This design was run with modified .lib files in place of the original ASAP7 PDK's. Gate delays, capacitances and power were changed (see the excerpt below), so these are not the results of the original ASAP7. The PDK's .lef, .gds and wire RC files are unchanged.

**src/rtl/module_instr_fetch_pkg.sv**
```systemverilog
// Shared fetch/decode definitions: default geometry, opcode encodings and
// instruction field positions.
package module_instr_fetch_pkg;

    localparam int unsigned IF_ADDR_W   = 8;
    localparam int unsigned IF_INSTR_W  = 16;
    localparam int unsigned IF_OPCODE_W = 3;
    localparam int unsigned IF_DEPTH    = 4;
    localparam int unsigned IF_RESET_PC = 0;

    localparam int unsigned OPCODE_MSB = IF_INSTR_W - 1;
    localparam int unsigned OPCODE_LSB = IF_INSTR_W - IF_OPCODE_W;

    typedef enum logic [IF_OPCODE_W-1:0] {
        OP_ADD  = 3'b000,
        OP_MOVI = 3'b001
    } opcode_e;

endpackage

```
**src/rtl/module_prefetch_fifo.sv**
```systemverilog
// Synchronous prefetch FIFO; head word is read straight from registered storage.
module module_prefetch_fifo #(
    parameter int unsigned DEPTH = 4,
    parameter int unsigned WIDTH = 24
) (
    input  logic                     clk,
    input  logic                     rst,
    input  logic                     push,
    input  logic                     pop,
    input  logic                     flush,
    input  logic [WIDTH-1:0]         din,
    output logic [WIDTH-1:0]         dout,
    output logic [$clog2(DEPTH):0]   count,
    output logic                     empty,
    output logic                     full
);

    localparam int unsigned PTR_W = $clog2(DEPTH);
    localparam logic [PTR_W-1:0] PTR_ONE  = PTR_W'(1);
    localparam logic [PTR_W:0]   CNT_ONE  = (PTR_W+1)'(1);
    localparam logic [PTR_W:0]   CNT_FULL = (PTR_W+1)'(DEPTH);

    logic [WIDTH-1:0] mem_q [DEPTH];
    logic [PTR_W-1:0] wptr_q, wptr_d;
    logic [PTR_W-1:0] rptr_q, rptr_d;
    logic [PTR_W:0]   count_q, count_d;
    logic             do_push, do_pop;

    assign empty   = (count_q == '0);
    assign full    = (count_q == CNT_FULL);
    assign count   = count_q;
    assign dout    = mem_q[rptr_q];
    assign do_pop  = pop && !empty;
    assign do_push = push && (!full || do_pop);

    always_comb begin
        wptr_d  = wptr_q;
        rptr_d  = rptr_q;
        count_d = count_q;
        if (flush) begin
            wptr_d  = '0;
            rptr_d  = '0;
            count_d = '0;
        end else begin
            if (do_push) wptr_d = wptr_q + PTR_ONE;
            if (do_pop)  rptr_d = rptr_q + PTR_ONE;
            unique case ({do_push, do_pop})
                2'b10:   count_d = count_q + CNT_ONE;
                2'b01:   count_d = count_q - CNT_ONE;
                default: count_d = count_q;
            endcase
        end
    end

    always_ff @(posedge clk) begin
        if (rst) begin
            wptr_q  <= '0;
            rptr_q  <= '0;
            count_q <= '0;
        end else begin
            wptr_q  <= wptr_d;
            rptr_q  <= rptr_d;
            count_q <= count_d;
        end
    end

    always_ff @(posedge clk) begin
        if (!rst && !flush && do_push) mem_q[wptr_q] <= din;
    end

endmodule

```
**src/rtl/module_instr_fetch.sv**
```systemverilog
// Fetch stage: PC, credit-based reads into the prefetch queue, redirect flush,
// and valid/ready delivery of {instr, opcode, pc} to the decoder.
module module_instr_fetch
    import module_instr_fetch_pkg::*;
#(
    parameter int unsigned ADDR_W   = IF_ADDR_W,
    parameter int unsigned INSTR_W  = IF_INSTR_W,
    parameter int unsigned OPCODE   = IF_OPCODE_W,
    parameter int unsigned DEPTH    = IF_DEPTH,
    parameter int unsigned RESET_PC = IF_RESET_PC
) (
    input  logic               clk,
    input  logic               rst,
    output logic               imem_rd_en,
    output logic [ADDR_W-1:0]  imem_addr,
    input  logic [INSTR_W-1:0] imem_rdata,
    output logic               instr_valid,
    input  logic               instr_ready,
    output logic [INSTR_W-1:0] instr,
    output logic [OPCODE-1:0]  opcode,
    output logic [ADDR_W-1:0]  instr_pc,
    input  logic               redirect_en,
    input  logic [ADDR_W-1:0]  redirect_pc
);

    localparam int unsigned CNT_W   = $clog2(DEPTH) + 1;
    localparam int unsigned ENTRY_W = INSTR_W + ADDR_W;

    logic [ADDR_W-1:0]  pc_q, pc_d;
    logic               inflight_q, inflight_d;
    logic [ADDR_W-1:0]  inflight_pc_q, inflight_pc_d;

    logic [CNT_W-1:0]   fifo_count;
    logic               fifo_empty, fifo_full;
    logic [ENTRY_W-1:0] fifo_dout;
    logic               fifo_push, fifo_pop;
    logic [CNT_W:0]     credit_used;
    logic               issue;

    // Queue slots already spoken for: stored words plus the response on its way.
    assign credit_used = {1'b0, fifo_count} + {{CNT_W{1'b0}}, inflight_q};
    assign issue       = !rst && !redirect_en && !fifo_full
                         && (credit_used < (CNT_W+1)'(DEPTH));

    // A response arriving during a redirect belongs to the abandoned stream.
    assign fifo_push = inflight_q && !redirect_en && !rst;
    assign fifo_pop  = instr_valid && instr_ready && !redirect_en;

    always_comb begin
        pc_d          = pc_q;
        inflight_d    = issue;
        inflight_pc_d = inflight_pc_q;
        if (redirect_en) begin
            pc_d = redirect_pc;
        end else if (issue) begin
            pc_d          = pc_q + ADDR_W'(1);
            inflight_pc_d = pc_q;
        end
    end

    always_ff @(posedge clk) begin
        if (rst) begin
            pc_q          <= ADDR_W'(RESET_PC);
            inflight_q    <= 1'b0;
            inflight_pc_q <= '0;
        end else begin
            pc_q          <= pc_d;
            inflight_q    <= inflight_d;
            inflight_pc_q <= inflight_pc_d;
        end
    end

    module_prefetch_fifo #(
        .DEPTH (DEPTH),
        .WIDTH (ENTRY_W)
    ) u_fifo (
        .clk   (clk),
        .rst   (rst),
        .push  (fifo_push),
        .pop   (fifo_pop),
        .flush (redirect_en),
        .din   ({imem_rdata, inflight_pc_q}),
        .dout  (fifo_dout),
        .count (fifo_count),
        .empty (fifo_empty),
        .full  (fifo_full)
    );

    assign imem_rd_en  = issue;
    assign imem_addr   = pc_q;
    assign instr_valid = !fifo_empty;
    assign instr       = instr_valid ? fifo_dout[ENTRY_W-1 -: INSTR_W] : '0;
    assign instr_pc    = instr_valid ? fifo_dout[ADDR_W-1:0] : '0;
    assign opcode      = instr[INSTR_W-1 -: OPCODE];

endmodule

```
**config.mk**
```make
export PLATFORM = asap7
export DESIGN_NAME = module_instr_fetch
export DESIGN_NICKNAME = d
export VERILOG_FILES = /design/src/rtl/module_instr_fetch_pkg.sv /design/src/rtl/module_prefetch_fifo.sv /design/src/rtl/module_instr_fetch.sv
export SDC_FILE = /design/constraint.sdc
export NUM_CORES = 1
export LEC_CHECK = 0
export ABC_AREA = 1
export ABC_CLOCK_PERIOD_IN_PS = 560
export BC_NLDM_LIB_FILES = /design/modified/asap7sc7p5t_AO_RVT_FF_nldm_211120.lib /design/modified/asap7sc7p5t_INVBUF_RVT_FF_nldm_220122.lib /design/modified/asap7sc7p5t_OA_RVT_FF_nldm_211120.lib /design/modified/asap7sc7p5t_SIMPLE_RVT_FF_nldm_211120.lib /design/modified/asap7sc7p5t_SEQ_RVT_FF_nldm_220123.lib
export CORE_ASPECT_RATIO = 0.5
export CORE_MARGIN = 1.5
export CORE_UTILIZATION = 25
export CORNER = BC
export CTS_CLUSTER_DIAMETER = 8
export CTS_CLUSTER_SIZE = 24
export DETAILED_ROUTE_END_ITERATION = 8
export DONT_BUFFER_PORTS = 1
export GPL_TIMING_DRIVEN = 0
export PLACE_DENSITY_LB_ADDON = 0.12
export SYNTH_ARGS = -nofsm -noshare
export SYNTH_HDL_FRONTEND = slang
export SYNTH_SLANG_ARGS = --single-unit
```
**constraint.sdc**
```tcl
# times in ps, capacitances in fF
create_clock -name clk -period 560 [get_ports clk]
set_input_delay 112 -clock clk [delete_from_list [all_inputs] [get_ports clk]]
set_output_delay 112 -clock clk [all_outputs]
set_load 1 [all_outputs]
```
**asap7_excerpts/config.mk**
```make
# Some lines of asap7/config.mk
# A value set with ?= is a default, which the design's own settings replace.
export DONT_USE_CELLS          = *x1p*_ASAP7* *xp*_ASAP7*
export DONT_USE_CELLS          += SDF* ICG*
export IO_PLACER_H             ?= M4
export IO_PLACER_V             ?= M5
export MIN_ROUTING_LAYER       ?= M2
export MIN_CLK_ROUTING_LAYER   ?= M4
export MAX_ROUTING_LAYER       ?= M7
```
**asap7_excerpts/tech.lef**
```lef
# Some lines of asap7/lef/asap7_tech_1x_201209.lef
LAYER M1
  TYPE ROUTING ;
  DIRECTION VERTICAL ;
  PITCH 0.036 ;
  WIDTH 0.018 ;
END M1
LAYER M2
  TYPE ROUTING ;
  DIRECTION HORIZONTAL ;
  WIDTH 0.018 ;
  PITCH 0.045 0.036 ;
END M2
LAYER M3
  TYPE ROUTING ;
  DIRECTION VERTICAL ;
  PITCH 0.036 ;
  WIDTH 0.018 ;
END M3
LAYER M4
  TYPE ROUTING ;
  DIRECTION HORIZONTAL ;
  PITCH 0.048 ;
  WIDTH 0.024 ;
END M4
LAYER M5
  TYPE ROUTING ;
  DIRECTION VERTICAL ;
  PITCH 0.048 ;
  WIDTH 0.024 ;
END M5
LAYER M6
  TYPE ROUTING ;
  DIRECTION HORIZONTAL ;
  PITCH 0.064 ;
  WIDTH 0.032 ;
END M6
LAYER M7
  TYPE ROUTING ;
  DIRECTION VERTICAL ;
  PITCH 0.064 ;
  WIDTH 0.032 ;
  TYPE ROUTING ;
  DIRECTION VERTICAL ;
END M7
# Some lines of asap7/lef/asap7sc7p5t_28_R_1x_220121a.lef
SITE asap7sc7p5t
  CLASS CORE ;
  SIZE 0.054 BY 0.270 ;
END asap7sc7p5t
```
**asap7_excerpts/setRC.tcl**
```tcl
# Some lines of asap7/setRC.tcl
# kohm/um and fF/um, for estimates until the routed wires are extracted.
set_layer_rc -layer M2 -resistance 4.62311E-02 -capacitance 1.84542E-01
set_layer_rc -layer M3 -resistance 3.63251E-02 -capacitance 1.53955E-01
set_layer_rc -layer M4 -resistance 2.03083E-02 -capacitance 1.89434E-01
set_layer_rc -layer M5 -resistance 1.93005E-02 -capacitance 1.71593E-01
set_layer_rc -layer M6 -resistance 1.18619E-02 -capacitance 1.76146E-01
set_layer_rc -layer M7 -resistance 1.25311E-02 -capacitance 1.47030E-01
set_wire_rc -signal -resistance 3.23151E-02 -capacitance 1.73323E-01
set_wire_rc -clock -resistance 5.13971E-02 -capacitance 1.44549E-01
```
**asap7_excerpts/modified/cells.lib**
```liberty
/* Modified .lib (not the original ASAP7 values) */
/* Excerpt of the modified library that the flow read. Cells: for some kinds of gate, the type with
   the most total area after synthesis (run 1). Some cells of the worst setup path after layout (run
   1) are included. Delay tables are given for some arcs of that path, cut to the rows and columns
   near its slews and loads. Where several tables fit an arc's edges, the slowest sets its delay;
   tables that set no delay on this path are left out. Further tables are examples, with their first
   few index points only. All files have the units and conditions of the first. Other cells,
   attributes and tables are omitted. */
/* /design/modified/asap7sc7p5t_AO_RVT_FF_nldm_211120.lib (modified) */
library (asap7sc7p5t_AO_RVT_FF_nldm_211120) {
  delay_model : table_lookup;
  capacitive_load_unit (1,ff);
  leakage_power_unit : "1pW";
  time_unit : "1ps";
  voltage_unit : "1V";
  input_threshold_pct_fall : 50;
  input_threshold_pct_rise : 50;
  nom_voltage : 0.77;
  output_threshold_pct_fall : 50;
  output_threshold_pct_rise : 50;
  slew_lower_threshold_pct_fall : 10;
  slew_lower_threshold_pct_rise : 10;
  slew_upper_threshold_pct_fall : 90;
  slew_upper_threshold_pct_rise : 90;
  lu_table_template (delay_template_7x7_x1) {
    variable_1 : input_net_transition;
    variable_2 : total_output_net_capacitance;
  }
  power_lut_template (power_template_7x7_x1) {
    variable_1 : input_transition_time;
    variable_2 : total_output_net_capacitance;
  }
  cell (AOI21x1_ASAP7_75t_R) {
    area : 0.11664;
    leakage_power () {
      value : 200.366;
    }
    pin (Y) {
      direction : output;
      function : "(!A1 * !B) + (!A2 * !B)";
      timing () {
        related_pin : "B";
        timing_sense : negative_unate;
        timing_type : combinational;
        when : "(A1 * !A2)";
        cell_rise (delay_template_7x7_x1) {
          index_1 ("40, 80, 160");
          index_2 ("1.44, 2.88, 5.76");
          values ( \
            "16.217, 21.0176, 28.8187", \
            "20.9549, 27.2211, 37.5432", \
            "27.6274, 35.7928, 49.2967" \
          );
        }
      }
      internal_power () {
        related_pin : "B";
        when : "(!A1 * !A2)";
        rise_power (power_template_7x7_x1) {
          index_1 ("5, 10, 20");
          index_2 ("0.36, 0.72, 1.44");
          values ( \
            "0.4872, 0.494373, 0.501828", \
            "0.479001, 0.482981, 0.49", \
            "0.485368, 0.486792, 0.489347" \
          );
        }
      }
    }
    pin (A1) {
      direction : input;
      capacitance : 0.855455;
    }
    pin (A2) {
      direction : input;
      capacitance : 0.751941;
    }
    pin (B) {
      direction : input;
      capacitance : 0.856718;
    }
  }
}
/* /design/modified/asap7sc7p5t_INVBUF_RVT_FF_nldm_220122.lib (modified) */
library (asap7sc7p5t_INVBUF_RVT_FF_nldm_211120) {
  lu_table_template (delay_template_7x7_x1) {
    variable_1 : input_net_transition;
    variable_2 : total_output_net_capacitance;
  }
  cell (BUFx2_ASAP7_75t_R) {
    area : 0.0729;
    leakage_power () {
      value : 125.249;
    }
    pin (Y) {
      direction : output;
      function : "A";
      timing () {
        related_pin : "A";
        timing_sense : positive_unate;
        timing_type : combinational;
        cell_rise (delay_template_7x7_x1) {
          index_1 ("20, 40, 80");
          index_2 ("1.44, 2.88, 5.76");
          values ( \
            "19.5028, 22.1162, 26.7825", \
            "23.7322, 26.4298, 31.1114", \
            "29.1884, 32.0357, 36.8268" \
          );
        }
        cell_fall (delay_template_7x7_x1) {
          index_1 ("40, 80");
          index_2 ("5.76, 11.52, 23.04");
          values ( \
            "33.2668, 41.2335, 56.6045", \
            "41.147, 49.3343, 64.6646" \
          );
        }
      }
    }
    pin (A) {
      direction : input;
      capacitance : 0.478945;
    }
  }
  cell (BUFx3_ASAP7_75t_R) {
    area : 0.08748;
    pin (Y) {
      direction : output;
      function : "A";
      timing () {
        related_pin : "A";
        timing_sense : positive_unate;
        timing_type : combinational;
        cell_fall (delay_template_7x7_x1) {
          index_1 ("10, 20, 40");
          index_2 ("2.88, 5.76, 11.52");
          values ( \
            "17.5569, 20.6459, 26.1174", \
            "21.0687, 24.1634, 29.6496", \
            "26.4406, 29.6726, 35.2667" \
          );
        }
      }
    }
    pin (A) {
      direction : input;
      capacitance : 0.575616;
    }
  }
  cell (INVx1_ASAP7_75t_R) {
    area : 0.04374;
    leakage_power () {
      value : 84.8021;
    }
    pin (Y) {
      direction : output;
      function : "!A";
      timing () {
        related_pin : "A";
        timing_sense : negative_unate;
        timing_type : combinational;
        cell_rise (delay_template_7x7_x1) {
          index_1 ("5, 10");
          index_2 ("0.72, 1.44, 2.88");
          values ( \
            "4.63325, 6.39499, 9.84474", \
            "5.95176, 7.89517, 11.3294" \
          );
        }
      }
    }
    pin (A) {
      direction : input;
      capacitance : 0.485438;
    }
  }
}
/* /design/modified/asap7sc7p5t_OA_RVT_FF_nldm_211120.lib (modified) */
library (asap7sc7p5t_OA_RVT_FF_nldm_211120) {
  lu_table_template (delay_template_7x7_x1) {
    variable_1 : input_net_transition;
    variable_2 : total_output_net_capacitance;
  }
  power_lut_template (power_template_7x7_x1) {
    variable_1 : input_transition_time;
    variable_2 : total_output_net_capacitance;
  }
  cell (OA21x2_ASAP7_75t_R) {
    area : 0.10206;
    leakage_power () {
      value : 150.359;
    }
    pin (Y) {
      direction : output;
      function : "(A1 * B) + (A2 * B)";
      timing () {
        related_pin : "A1";
        timing_sense : positive_unate;
        timing_type : combinational;
        cell_rise (delay_template_7x7_x1) {
          index_1 ("5, 10");
          index_2 ("1.44, 2.88, 5.76");
          values ( \
            "15.6223, 18.15, 22.4796", \
            "17.0821, 19.6103, 23.9366" \
          );
        }
      }
      internal_power () {
        related_pin : "B";
        when : "(!A1 * A2)";
        rise_power (power_template_7x7_x1) {
          index_1 ("5, 10, 20");
          index_2 ("1.44, 2.88");
          values ( \
            "0.33165, 0.346998", \
            "0.322638, 0.336968", \
            "0.315373, 0.325628" \
          );
        }
      }
    }
    pin (A1) {
      direction : input;
      capacitance : 0.575072;
    }
    pin (A2) {
      direction : input;
      capacitance : 0.603096;
    }
    pin (B) {
      direction : input;
      capacitance : 0.591779;
    }
  }
}
/* /design/modified/asap7sc7p5t_SIMPLE_RVT_FF_nldm_211120.lib (modified) */
library (asap7sc7p5t_SIMPLE_RVT_FF_nldm_250407) {
  lu_table_template (delay_template_7x7) {
    variable_1 : input_net_transition;
    variable_2 : total_output_net_capacitance;
  }
  cell (AND3x1_ASAP7_75t_R) {
    area : 0.08748;
    cell_leakage_power : 125.096;
    leakage_power () {
      value : 125.096;
    }
    pin (Y) {
      direction : output;
      function : "(A * B * C)";
      timing () {
        related_pin : "A";
        timing_sense : positive_unate;
        timing_type : combinational;
        cell_rise (delay_template_7x7) {
          index_1 ("5, 10, 20");
          index_2 ("0.72, 1.44, 2.88");
          values ( \
            "22.2878, 25.9102, 32.0955", \
            "24.0647, 27.6668, 33.8426", \
            "27.5868, 31.2079, 37.4031" \
          );
        }
      }
    }
    pin (A) {
      direction : input;
      capacitance : 0.542257;
    }
    pin (B) {
      direction : input;
      capacitance : 0.508331;
    }
    pin (C) {
      direction : input;
      capacitance : 0.535696;
    }
  }
  cell (NAND2x1_ASAP7_75t_R) {
    area : 0.08748;
    cell_leakage_power : 132.901;
    leakage_power () {
      value : 132.901;
    }
    pin (Y) {
      direction : output;
      function : "(!A) + (!B)";
      timing () {
        related_pin : "A";
        timing_sense : negative_unate;
        timing_type : combinational;
        cell_rise (delay_template_7x7) {
          index_1 ("5, 10, 20, 40");
          index_2 ("1.44, 2.88, 5.76, 11.52");
          values ( \
            "16.0018, 22.3849, 34.924, 59.8292", \
            "18.7094, 25.136, 37.7213, 62.6565", \
            "24.0931, 30.773, 43.3811, 68.3842", \
            "32.0991, 40.8027, 54.9236, 79.927" \
          );
        }
      }
    }
    pin (A) {
      direction : input;
      capacitance : 1.12214;
    }
    pin (B) {
      direction : input;
      capacitance : 1.12377;
    }
  }
  cell (NOR2x1_ASAP7_75t_R) {
    area : 0.08748;
    cell_leakage_power : 86.6998;
    leakage_power () {
      value : 86.6998;
    }
    pin (Y) {
      direction : output;
      function : "(!A * !B)";
      timing () {
        related_pin : "B";
        timing_sense : negative_unate;
        timing_type : combinational;
        cell_fall (delay_template_7x7) {
          index_1 ("40, 80");
          index_2 ("5.76, 11.52");
          values ( \
            "38.8336, 57.6372", \
            "50.5668, 74.0627" \
          );
        }
      }
    }
    pin (A) {
      direction : input;
      capacitance : 0.838869;
    }
    pin (B) {
      direction : input;
      capacitance : 0.850226;
    }
  }
  cell (OR4x1_ASAP7_75t_R) {
    area : 0.10206;
    cell_leakage_power : 112.679;
    leakage_power () {
      value : 112.679;
    }
    pin (Y) {
      direction : output;
      function : "(A) + (B) + (C) + (D)";
      timing () {
        related_pin : "A";
        timing_sense : positive_unate;
        timing_type : combinational;
        cell_rise (delay_template_7x7) {
          index_1 ("5, 10, 20");
          index_2 ("0.72, 1.44");
          values ( \
            "9.76703, 11.7837", \
            "11.1626, 13.1816", \
            "13.0863, 15.1456" \
          );
        }
      }
    }
    pin (A) {
      direction : input;
      capacitance : 0.486128;
    }
    pin (B) {
      direction : input;
      capacitance : 0.454097;
    }
    pin (C) {
      direction : input;
      capacitance : 0.453127;
    }
    pin (D) {
      direction : input;
      capacitance : 0.466528;
    }
  }
  cell (XOR2x2_ASAP7_75t_R) {
    area : 0.16038;
    cell_leakage_power : 435.307;
    leakage_power () {
      value : 435.307;
    }
    pin (Y) {
      direction : output;
      function : "(A * !B) + (!A * B)";
      timing () {
        related_pin : "A";
        timing_sense : non_unate;
        timing_type : combinational;
        cell_rise (delay_template_7x7) {
          index_1 ("5, 10");
          index_2 ("1.44, 2.88");
          values ( \
            "36.8493, 40.9734", \
            "39.19, 43.3207" \
          );
        }
      }
    }
    pin (A) {
      direction : input;
      capacitance : 0.876327;
    }
    pin (B) {
      direction : input;
      capacitance : 0.951931;
    }
  }
}
/* /design/modified/asap7sc7p5t_SEQ_RVT_FF_nldm_220123.lib (modified) */
library (asap7sc7p5t_SEQ_RVT_FF_nldm_220123) {
  lu_table_template (delay_template_7x7) {
    variable_1 : input_net_transition;
    variable_2 : total_output_net_capacitance;
  }
  power_lut_template (passive_power_template_7x1) {
    variable_1 : input_transition_time;
  }
  cell (DFFHQNx1_ASAP7_75t_R) {
    area : 0.2916;
    leakage_power () {
      value : 280.298;
    }
    pin (QN) {
      direction : output;
      function : "IQN";
      timing () {
        related_pin : "CLK";
        timing_sense : non_unate;
        timing_type : rising_edge;
        cell_fall (delay_template_7x7) {
          index_1 ("5, 10, 20");
          index_2 ("0.72, 1.44, 2.88");
          values ( \
            "28.0323, 31.1364, 36.162", \
            "29.359, 32.4659, 37.4926", \
            "31.7211, 34.8288, 39.8503" \
          );
        }
      }
    }
    pin (CLK) {
      direction : input;
      capacitance : 0.490689;
      internal_power () {
        when : "(!D * !QN)";
        fall_power (passive_power_template_7x1) {
          index_1 ("5, 10");
          values ( \
            "1.219, 1.20916" \
          );
        }
      }
    }
    pin (D) {
      direction : input;
      capacitance : 0.584069;
    }
    ff (IQN,IQNN) {
      clocked_on : "CLK";
      next_state : "!D";
    }
  }
}
```
(results with the modified .lib)
# After elaboration in Yosys (flattened, before gate mapping)
# Memory sizes are Yosys's and may differ from the RTL's. A register that Yosys moved wholly into a read port is not among the register bits.
# Index checks and enable logic that the tools add are counted.
# Widths: inputs -> output; s select.
[classes] shifts=0 mul=0 reduce_logical=20 bitwise=1 n_eq_ne=3 n_lt_le_gt_ge=1 muxes=9 div=0 add_sub_neg=6
[ops] operator="$mux 8" count=3
[ops] operator="$mux 16" count=1
[ops] operator="$logic_and 1x1->1" count=10
[ops] operator="$add 8x1->8 const B" count=1
[ops] operator="$pmux 3 s2" count=1
[ops] operator="$add 2x1->2 const B" count=2
[ops] operator="$add 3x1->4" count=1
[ops] operator="$logic_not 1->1" count=4
[ops] operator="$lt 4x3->1 const B" count=1
[ops] operator="$mux 2" count=2
[ops] operator="$reduce_bool 2->1" count=2
[ops] operator="$add 3x1->3 const B" count=1
[ops] operator="$eq 3x3->1 const B" count=1
[ops] operator="$logic_not 3->1" count=1
[ops] operator="$sub 3x1->3 const B" count=1
[ops] operator="$eq 2x1->1 const B" count=1
[ops] operator="$eq 2x2->1 const B" count=1
[ops] operator="$mux 1" count=2
[ops] operator="$reduce_and 2->1" count=1
[ops] operator="$reduce_or 2->1" count=1
[ops] operator="$logic_or 1x1->1" count=1
[ops] operator="$not 1->1" count=1
[totals] romBits=0 mem_bits_rw=96 regBits=24 wordCells=47 memories=1 latchBits=0 output_inout_bits=37
[mem_list] name="u_fifo.mem_q" depth=4 width=24 rd=1 rd_ports_with_merged_regs=1 wr=1 line="module_prefetch_fifo.sv:23" rtl="logic [WIDTH-1:0] mem_q [DEPTH];"

# Longest topological paths before layout
# Gate-level depths: netlist (run 1).
[depth] ltp_word=10 depth_mapped=11 depth_no_buf=9

# By module
# Synthesis (run 1) repeated with hierarchy kept, for this count alone.
[hier_totals] cells_unflattened=814 area_unflattened_um2=99.202
[modules_own_cells] module="module_prefetch_fifo" seq_area_each_um2=30.618 instances=1 cells_per_inst=670 area_per_inst_um2=82.100
[modules_own_cells] module="module_instr_fetch" seq_area_each_um2=4.957 instances=1 cells_per_inst=144 area_per_inst_um2=17.102

# Worst setup path after synthesis (run 1)
# Ideal clock, no wire load.
[synth_path] kind="input to output" from="input redirect_en" to="output imem_rd_en" path_buffers=2 stages=5 arrival_time_ps=218.5 path_slack_ps=229.5 path_cell_list="BUFx4f > NOR2x1 > INVx2 > NOR2x1 > BUFx6f"
[synth_via] elab_chain_len=4
[synth_lines] element="start: declaration" line="module_instr_fetch.sv:22" rtl="input logic redirect_en,"
[synth_lines] element="$logic_not 1->1" line="module_instr_fetch.sv:42" rtl="assign issue = !rst && !redirect_en && !fifo_full"
[synth_lines] element="$logic_and 1x1->1 (2 in a row)" line="module_instr_fetch.sv:42"
[synth_lines] element="$logic_and 1x1->1" line="module_instr_fetch.sv:43" rtl="&& (credit_used < (CNT_W+1)'(DEPTH));"
[synth_lines] element="end: declaration" line="module_instr_fetch.sv:14" rtl="output logic imem_rd_en,"
# No other way between the ends.

# Worst setup path after layout (run 1)
[layout_path] from="register u_fifo.count_q[0] (netlist: u_fifo.count[0])" to="output opcode[1]"
[layout_via] elab_chain_len=2
[layout_lines] element="start: declaration" line="module_prefetch_fifo.sv:26" rtl="logic [PTR_W:0] count_q, count_d;"
[layout_lines] element="start signal: assignment" line="module_prefetch_fifo.sv:63" rtl="count_q <= count_d;"
[layout_lines] element="$logic_not 3->1" line="module_prefetch_fifo.sv:29" rtl="assign empty = (count_q == '0);"
[layout_lines] element="$mux 16" line="module_instr_fetch.sv:92" rtl="assign instr = instr_valid ? fifo_dout[ENTRY_W-1 -: INSTR_W] : '0;"
[layout_lines] element="end: declaration" line="module_instr_fetch.sv:20" rtl="output logic [OPCODE-1:0] opcode,"
# No other way between the ends.

# Cells and area after synthesis (run 1), for the excerpt's cell types
[synth_cells_by_type] cell_type="DFFHQNx1" count=122 area_um2=35.575
[synth_cells_by_type] cell_type="AOI21x1" count=150 area_um2=17.496
[synth_cells_by_type] cell_type="OA21x2" count=99 area_um2=10.104
[synth_cells_by_type] cell_type="BUFx2" count=37 area_um2=2.697
[synth_cells_by_type] cell_type="INVx1" count=52 area_um2=2.274
[synth_cells_by_type] cell_type="NOR2x1" count=16 area_um2=1.400
[synth_cells_by_type] cell_type="BUFx3" count=14 area_um2=1.225
[synth_cells_by_type] cell_type="AND3x1" count=7 area_um2=0.612
[synth_cells_by_type] cell_type="NAND2x1" count=6 area_um2=0.525
[synth_cells_by_type] cell_type="OR4x1" count=4 area_um2=0.408
[synth_cells_by_type] cell_type="XOR2x2" count=1 area_um2=0.160
[synth_cells_by_type] cell_type="types not in the excerpt (15)" count=142 area_um2=14.653
[synth_cells_by_type] cell_type="all cells" count=650 area_um2=87.130

# Cell delays on the worst setup path of the routed design (run 1)
# Loads are pin plus wire capacitance. Wire resistance can move a delay away from a plain table lookup.
[layout_path_start] kind="register to output" launch_clk_at_ps=66.0
[layout_path_arcs] cell_type="DFFHQNx1" pins="CLK->QN" edge_in_out="rise->fall" input_wire_delay_ps=0.0 input_transition_ps=9.8 load_fF=0.62 cell_delay_ps=28.9
[layout_path_arcs] cell_type="BUFx3" pins="A->Y" edge_in_out="fall->fall" input_wire_delay_ps=0.0 input_transition_ps=10.4 load_fF=5.26 cell_delay_ps=20.1
[layout_path_arcs] cell_type="NAND2x1" pins="A->Y" edge_in_out="fall->rise" input_wire_delay_ps=0.3 input_transition_ps=14.2 load_fF=3.33 cell_delay_ps=29.4
[layout_path_arcs] cell_type="NOR2x1" pins="B->Y" edge_in_out="rise->fall" input_wire_delay_ps=0.2 input_transition_ps=43.2 load_fF=8.86 cell_delay_ps=48.7
[layout_path_arcs] cell_type="BUFx2" pins="A->Y" edge_in_out="fall->fall" input_wire_delay_ps=2.1 input_transition_ps=73.9 load_fF=11.02 cell_delay_ps=45.2
[layout_path_arcs] cell_type="AOI21x1" pins="B->Y" edge_in_out="fall->rise" input_wire_delay_ps=5.0 input_transition_ps=42.1 load_fF=1.78 cell_delay_ps=17.6
[layout_path_arcs] cell_type="BUFx2" pins="A->Y" edge_in_out="rise->rise" input_wire_delay_ps=0.1 input_transition_ps=21.3 load_fF=1.27 cell_delay_ps=19.4
[layout_capture] arrival_time_ps=283.2 required_time_ps=448.0 path_slack_ps=164.8

(results with the modified .lib)
==> results.cfg, run 1 <==
[power]
power_leakage_uw = 0.121
peakVddDrop_uv = 3420
p_per_area_mw_per_mm2 = 12600
seqPwrFrac_pct = 50.8
power.switching_uw = 193
swShare_pct = 15.8
power_frac_comb_pct = 9.5
internal_power_uw = 1030
p_clk_share_pct = 39.7

[detailed_routing]
dr.first_iter.drc_count = 86
post-route-drc-count = 0
wl_per_cell_um = 2.89
via_per_inst = 7.51
wl_mm = 2.32
first_pass_iters = 4
num_vias = 6005
antenna_left = 0

[die]
core_area_um2 = 342
initial_utilization_pct = 25.5
dieArea_um2 = 476
dieWidth_um = 29.4
rows = 48
die_height_um = 16.2
io_pins = 65

[synth]
synth_largest_area_cell = DFFHQNx1
syn_area_per_cell_um2 = 0.134
async_reset_ff_share_pct = 0
yosysUniqueCellTypes = 26
ys.flop_type = DFFHQNx1
syn_nets = 678
synth_area_leaders = DFFHQNx1, AOI21x1, OA21x2
synth-warning-count = 1
synth.ff_latch_count = 122
postSynthCellCount = 650
yosysTopAreaCellShare_pct = 40.8
synth_area_um2 = 87.1
yosysSeqAreaShare_pct = 40.8

[final_layout]
utilization_pct = 28.3
multiInputGateArea_um2 = 43.4
fillers = 1543
drive_above_1_share_pct = 28.0
seqCellArea_um2 = 35.6
area_growth_pct = 10.9
final_cell_mix = AOI21x1, DFFHQNx1, AO21x1
mostFrequentLayoutCell = AOI21x1
diodes = 0
nets = 697
layout.cells.non_filler = 800

[timing]
maxSlewViolCount = 0
rsz0062_at_grt = false
setup_violations = 0
finalSetupTns_ps = 0
fin_crit_sh_pct = 70.6
slew_headroom_pct = 74.2
post-route-min-period_ps = 395
hold_viol_final = 0
worstMarginPinSlew_ps = 82.6
fmax_mhz = 2530
fin_skew_ps = 7.84

[cts]
cts_resized = 0
clk_path_buf_depth = 2
clock-sinks = 122
numCtsBuffers = 17
ctsHtreeMaxLevel = 4
postCtsSetupRepairBufs = 0
hold_buffers = 0
cts_tree = done
path_clk_slew_ps = 10
root_buffer = BUFx8
worstSkewPairLatency_ps = 66

[flow_run]
drv_cap = 0

[setup_path]
cp_cell_sequence = BUFx3 > NAND2x1 > NOR2x1 > BUFx2 > AOI21x1 > BUFx2
worstRegToRegCells = 11
start_kind = flop
critPathCaptureType = output port
crit_start = u_fifo.count[0]
path_class = flop to output port
ff2ff_setup_slack_ps = 360
max_stage_delay_ps = 49
cp.required_ps = 448
crit_slowest_cell = NOR2x1
r2r_end = u_fifo.mem_q[2][12]
crit_path_max_fanout = 10
regToRegStartpoint = u_fifo.count[0]
cpMostUsedCell = BUFx2
arrival_ps = 283

[grt]
first_global_vias = 5473
grt_use_total_pct = 6.01
grt_pass1_wl_mm = 3.39
grt_max_degree = 17
grt_overflow = 0

[placement]
dp_hpwl_mm = 1.63
io_buffers = 0
numPlacedInstances = 771
gp_congestion = 0.524

[min_path]
hold_depth = 2
hold_start = u_fifo.rptr_q[1]
hp-class = flop to flop

[status]
outcome = complete, no violations
==> cells in the mapped netlist (all sizes together), types with 5 or more instances <==
master  count
AOI211      5
AO21      107
NOR2       18
DFFHQN    122
INV        56
OA21       99
BUF        59
AOI21     150
AOI22       6
NAND2       6
AND3        7
==> registers in the layout, summed over array words and instances (netlist names), named ones only <==
signal / cells
inflight_pc_q: 8
u_fifo.rptr_q: 2
u_fifo.count: 3
inflight_q: 1
u_fifo.wptr_q: 2
u_fifo.mem_q: 96
imem_addr: 8
==> power by group through the flow <==
stage	logic [uW]	registers [uW]	clock network (uW)
detailed placement	117	637	0
global placement	117	636	0
CTS	118	620	490
finish	117	620	484
floorplan	110	634	0
global route	122	621	505
==> layout make-up <==
class / instances / area share (%)
Tap cell: 121 / 3.65
Multi-Input combinational cell: 413 / 44.9
Buffer: 59 / 5.84
Sequential cell: 122 / 36.8
Clock buffer: 17 / 5.49
Inverter: 56 / 2.64
Clock inverter: 12 / 0.694
==> through the flow <==
stage	power, uW	hold WS [ps]	setup WS (ps)	cell area (um^2)
after detailed placement	754	34.7	198	90.7
after global routing	1250	38.0	146	96.6
after floorplan	744	33.3	230	87.1
final	1220	34.9	165	96.6
after global placement	753	34.3	198	90.7
after CTS	1230	32.8	162	96.6
==> cell families after synthesis <==
logic type / count (synthesis) / share of synthesized area, %
AO/OA/AOI/OAI: 373 / 45.3
flip-flops: 122 / 40.8
buffers and inverters: 115 / 9.40
AND/OR/NAND/NOR: 39 / 4.28
XOR/XNOR: 1 / 0.184
==> per-layer routing <==
metal | global-route usage [%] | up-vias | wire, um
M1 | - | 2286 | -
M2 | 14.2 | 3404 | 1040
M3 | 11.2 | 242 | 1070
M4 | 1.88 | 73 | 127
M5 | 2.04 | 0 | 82
M6 | 0 | 0 | 0
M7 | 0 | - | 0
==> worst max-delay path: cells and delay by family, from the launching register on <==
kind,cells,cell delay [ps]
and+or+nand+nor,2,78
DFF,1,29
buffers and inverters,3,85
AOI/OAI and AO/OA,1,18
==> worst max-delay path by stage <==
stage                 end  slack, ps  cells past startpoint
2_1_floorplan  imem_rd_en        230                      5
3_3_place_gp   imem_rd_en        198                      5
3_5_place_dp   imem_rd_en        198                      5
4_1_cts         opcode[0]        162                      6
5_1_grt         opcode[0]        146                      6
6_report        opcode[1]        165                      6
Note: power is estimated with default switching activity, not from simulation.
==> inputs of run 2 (changes only) <==
- ABC_AREA: 1 -> 0
- ABC_CLOCK_PERIOD_IN_PS: 560 -> 322
- clock period: 560 -> 322 ps (I/O delays scaled with it)
(results with the modified .lib)
==> run 2 against run 1 <==
Compared with the run above:
- synthesized area is 0.10% higher
- cell area is essentially flat
- register-to-register slack worse by 250 ps
- combinational power is 150% higher
- largest power group unchanged
==> results.cfg, run 2 <==
[detailed_routing]
antenna_left = 0
post-route-drc-count = 0
first_pass_iters = 3
num_vias = 6299
via_per_inst = 7.35
wl_per_cell_um = 2.84
dr.first_iter.drc_count = 112
wl_mm = 2.43

[setup_path]
path_class = flop to output port
arrival_ps = 246
cpMostUsedCell = BUFx2
cp.required_ps = 258
crit_slowest_cell = DFFHQNx1
critPathCaptureType = output port
start_kind = flop
crit_path_max_fanout = 10
cp_cell_sequence = BUFx2 > BUFx2 > BUFx3 > OA211x2 > OA21x2 > BUFx2
max_stage_delay_ps = 33
regToRegStartpoint = u_fifo.count[0]

[die]
dieWidth_um = 29.4
rows = 48
die_height_um = 16.2
io_pins = 65
core_area_um2 = 342
dieArea_um2 = 477
initial_utilization_pct = 25.5

[timing]
maxSlewViolCount = 0
slew_headroom_pct = 81.6
worstMarginPinSlew_ps = 59.0
hold_viol_final = 0
post-route-min-period_ps = 311
fin_skew_ps = 5.06
fmax_mhz = 3220
rsz0062_at_grt = false
fin_crit_sh_pct = 96.5
finalSetupTns_ps = 0
fin_ws_ps = 11.2
setup_violations = 0

[placement]
dp_hpwl_mm = 1.69
io_buffers = 0
pre_cts_ws_ps = 66.5
gp_congestion = 0.541

[grt]
grt_use_total_pct = 6.18
grt_pass1_wl_mm = 3.52
grt_max_degree = 17
grt_overflow = 0
first_global_vias = 5708

[synth]
ys.flop_type = DFFHQNx1
postSynthCellCount = 709
synth_area_leaders = DFFHQNx1, OA21x2, OR3x1
syn_area_per_cell_um2 = 0.123
yosysSeqAreaShare_pct = 40.8
yosysTopAreaCellShare_pct = 40.8
yosysUniqueCellTypes = 33
synth_largest_area_cell = DFFHQNx1
synth.ff_latch_count = 122
synthMostInstantiatedCell = DFFHQNx1
synth_commonest_cells = DFFHQNx1, OA21x2, INVx1
synth_area_um2 = 87.2
synth-warning-count = 1
async_reset_ff_share_pct = 0
syn_nets = 737

[power]
peakVddDrop_uv = 5160
internal_power_uw = 1920
swShare_pct = 16.3
p_per_area_mw_per_mm2 = 23700
power_leakage_uw = 0.106
seqPwrFrac_pct = 50.5
p_clk_share_pct = 36.8
power.switching_uw = 372
power_frac_comb_pct = 12.7

[cts]
numCtsBuffers = 17
worstSkewPairLatency_ps = 64
path_clk_slew_ps = 10
clock-sinks = 122
postCtsSetupRepairBufs = 0
cts_tree = done
ctsHtreeMaxLevel = 4
root_buffer = BUFx8
clk_path_buf_depth = 2

[final_layout]
utilization_pct = 28.3
mostFrequentLayoutCell = DFFHQNx1
fillers = 1534
diodes = 0
largest_register_ff_count = 96
regMostFlops = u_fifo.mem_q
final_cell_mix = DFFHQNx1, OA21x2, INVx1
nets = 756
drive_above_1_share_pct = 38.0
area_growth_pct = 10.9

[status]
outcome = complete, no violations

[min_path]
hp-class = input port to flop
hold_start = imem_rdata[10]

[flow_run]
drv_cap = 0
==> run 2: cell count changes in the layout (fill, tap and decap cells not counted), sizes merged, moves of 22 or more <==
cell   previous run  this run
INV              68       118
OA211             0        57
OA21             99       121
OR3               1        82
AO21            107        14
AOI21           150        23
NAND2             6        57
==> run 2: layout make-up <==
class                           count  area (um^2)  area share (%)
Sequential cell                   122         35.6            36.8
Tap cell                          121         3.53            3.65
Clock buffer                       17         5.31            5.49
Multi-Input combinational cell    416         41.9            43.3
Buffer                             63         5.07            5.25
Inverter                          108         4.72            4.88
Clock inverter                     10        0.612           0.633
==> run 2: what timing repair did <==
action,in CTS,in global routing
hold buffers,0,0
hold endpoints to repair,0,0
endpoints found under the setup margin,2,3
gates resized for setup,1,3
==> run 2: critical path, delay by kind of cell, from the launching register on <==
kind | cells | cell delay [ps]
buffers and inverters | 4 | 104
AOI/OAI and AO/OA | 2 | 45
DFF | 1 | 33
==> run 2: path summary, 6_finish.rpt <==
path,endpoint,slack (ps),cells past startpoint
min reg2reg,u_fifo.mem_q[0][6],30,1
max,opcode[2],11,6
max reg2reg,u_fifo.mem_q[2][15],106,7
min,u_fifo.mem_q[3][18],18,2
==> run 2: metal layers <==
metal / global-route usage (%) / wire, um / vias up
M6: 0 / 0 / 0
M1: - / - / 2432
M5: 2.09 / 103 / 0
M4: 2.32 / 158 / 85
M7: 0 / 0 / -
M3: 11.2 / 1050 / 275
M2: 14.6 / 1120 / 3507
==> run 2: kinds of logic (layout without fill, tap and decap cells) <==
| group | Yosys count | in the layout | synth area share [%] |
|---|---|---|---|
| AOI/OAI and AO/OA | 232 | 232 | 28.9 |
| xor gates and xnor gates | 1 | 1 | 0.184 |
| buffers and inverters | 171 | 198 | 11.2 |
| DFF | 122 | 122 | 40.8 |
| and+or+nand+nor | 183 | 183 | 19.0 |
==> run 2: per-stage QoR <==
step                cells  power, uW  hold WS (ps)  instance area [um^2]
floorplan             709       1450          31.2                  87.2
global placement      830       1470          32.2                  90.7
detailed placement    830       1470          32.1                  90.7
CTS                   857       2300          12.9                  96.7
global route          857       2330          15.3                  96.7
finish                857       2290          18.4                  96.7
==> run 2: power by group through the flow <==
stage | combinational [uW] | sequential [uW] | clock, uW
2_1_floorplan | 273 | 1180 | 0
3_3_place_gp | 291 | 1180 | 0
3_5_place_dp | 291 | 1180 | 0
4_1_cts | 293 | 1160 | 852
5_1_grt | 304 | 1160 | 870
6_report | 291 | 1160 | 842
==> inputs of run 3 (changes only) <==
- CORE_UTILIZATION: 25 -> 53
(results with the modified .lib)
==> run 3 against run 2 <==
Compared with the run above:
- via count is 0.16% higher
- power down 9.5%
- setup slack improved by 0.28 ps
- critical endpoint is now opcode[0]
==> results.cfg, run 3 (synthesized netlist as in run 2, its figures left out) <==
[setup_path]
path_class = flop to output port
cp_cell_sequence = BUFx2 > BUFx2 > BUFx3 > OA211x2 > OA21x2 > BUFx2
cp.required_ps = 258
worstSetupPathDepth = 6
critPathCaptureType = output port
worstRegToRegCells = 7
crit_slowest_cell = DFFHQNx1
arrival_ps = 246
crit_buf_inv = 4
max_stage_delay_ps = 33
path_delay_family = buffers and inverters
start_kind = flop
cpMostUsedCell = BUFx2
crit_path_max_fanout = 10

[final_layout]
fillers = 840
drive_above_1_share_pct = 38.6
nets = 756
multiInputGateArea_um2 = 41.9
utilization_pct = 58.3
final_cell_mix = DFFHQNx1, OA21x2, INVx1
diodes = 0
largest_register_ff_count = 96
seqCellArea_um2 = 35.6
regMostFlops = u_fifo.mem_q
area_growth_pct = 7.81
mostFrequentLayoutCell = DFFHQNx1

[min_path]
hold_depth = 2
hp-class = input port to flop

[detailed_routing]
num_vias = 6309
dr.first_iter.drc_count = 131
wl_per_cell_um = 2.41
via_per_inst = 7.82
antenna_left = 0
first_pass_iters = 4
post-route-drc-count = 0
wl_mm = 1.95

[power]
swShare_pct = 17.5
peakVddDrop_uv = 5940
power_frac_comb_pct = 14.0
p_per_area_mw_per_mm2 = 22000
internal_power_uw = 1710
power_leakage_uw = 0.105
power.switching_uw = 362
p_clk_share_pct = 30.3
seqPwrFrac_pct = 55.7

[grt]
grt_use_total_pct = 9.24
grt_pass1_wl_mm = 3.00
grt_overflow = 0
first_global_vias = 5513
grt_max_degree = 17

[die]
core_area_um2 = 161
dieArea_um2 = 255
rows = 33
initial_utilization_pct = 54.1
die_height_um = 12.1
io_pins = 65
dieWidth_um = 21.1

[cts]
root_buffer = BUFx4
worstSkewPairLatency_ps = 67
postCtsSetupRepairBufs = 0
numCtsBuffers = 17
cts_resized = 0
hold_buffers = 0
path_clk_slew_ps = 14
clk_path_buf_depth = 2
clock-sinks = 122
ctsHtreeMaxLevel = 4
cts_tree = done

[flow_run]
drv_cap = 0

[timing]
setup_violations = 0
fin_skew_ps = 4.70
slew_headroom_pct = 81.5
hold_viol_final = 0
worstMarginPinSlew_ps = 59.3
fin_crit_sh_pct = 96.4
rsz0062_at_grt = false
fmax_mhz = 3220
post-route-min-period_ps = 311
finalSetupTns_ps = 0
maxSlewViolCount = 0

[placement]
io_buffers = 0
gp_congestion = 0.561
dp_hpwl_mm = 1.38

[status]
outcome = complete, no violations
## run 3: cell count changes in the layout (fill, tap and decap cells not counted), sizes merged
cell	change
INV	+4
CKINVDC	+1
## run 3: metal layers
metal  global-route usage (%)  wire length, um
M2                       22.2              820
M3                       16.9              847
M4                       3.80              221
M5                       2.35               58
M6                          0                0
M7                          0                0
## run 3: power by group through the flow
stage	Combinational (uW)	Sequential (uW)	Clock (uW)
2_1_floorplan	273	1180	0
3_3_place_gp	287	1180	0
3_5_place_dp	289	1180	0
4_1_cts	290	1150	629
5_1_grt	302	1160	652
6_report	290	1150	628
## run 3: worst reg2reg max path, stage by stage (launching register included)
cell      delay, ps
DFFHQNx1         32
BUFx6f           18
AND2x4           22
OA211x2          32
BUFx6f           24
NOR2x2           20
BUFx3            29
OA21x2           22
## run 3: area by class of cell
class	count	share of cell area [%]
Sequential cell	122	37.8
Clock buffer	17	3.58
Clock inverter	15	1.52
Multi-Input combinational cell	416	44.6
Inverter	108	5.02
Tap cell	66	2.05
Buffer	63	5.43
## run 3: metrics by stage
step	worst slack [ps]	cells	hold slack (ps)	area, um^2	total power [uW]
floorplan	96.7	709	31.2	87.2	1450
global placement	74.9	775	32.2	89.1	1470
detailed placement	74.2	775	32.0	89.1	1470
CTS	2.96	807	13.3	93.9	2070
global route	0.817	807	11.0	94.0	2110
finish	11.5	807	14.6	94.0	2070
## run 3: final timing paths
| kind | start | endpoint | slack, ps |
|---|---|---|---|
| setup reg to reg | u_fifo.count[0] | u_fifo.mem_q[2][13] | 113 |
| hold reg to reg | inflight_pc_q[6] | u_fifo.mem_q[1][6] | 29 |
| hold / removal | imem_rdata[14] | u_fifo.mem_q[3][22] | 15 |
| setup / recovery | flop | opcode[0] | 11 |
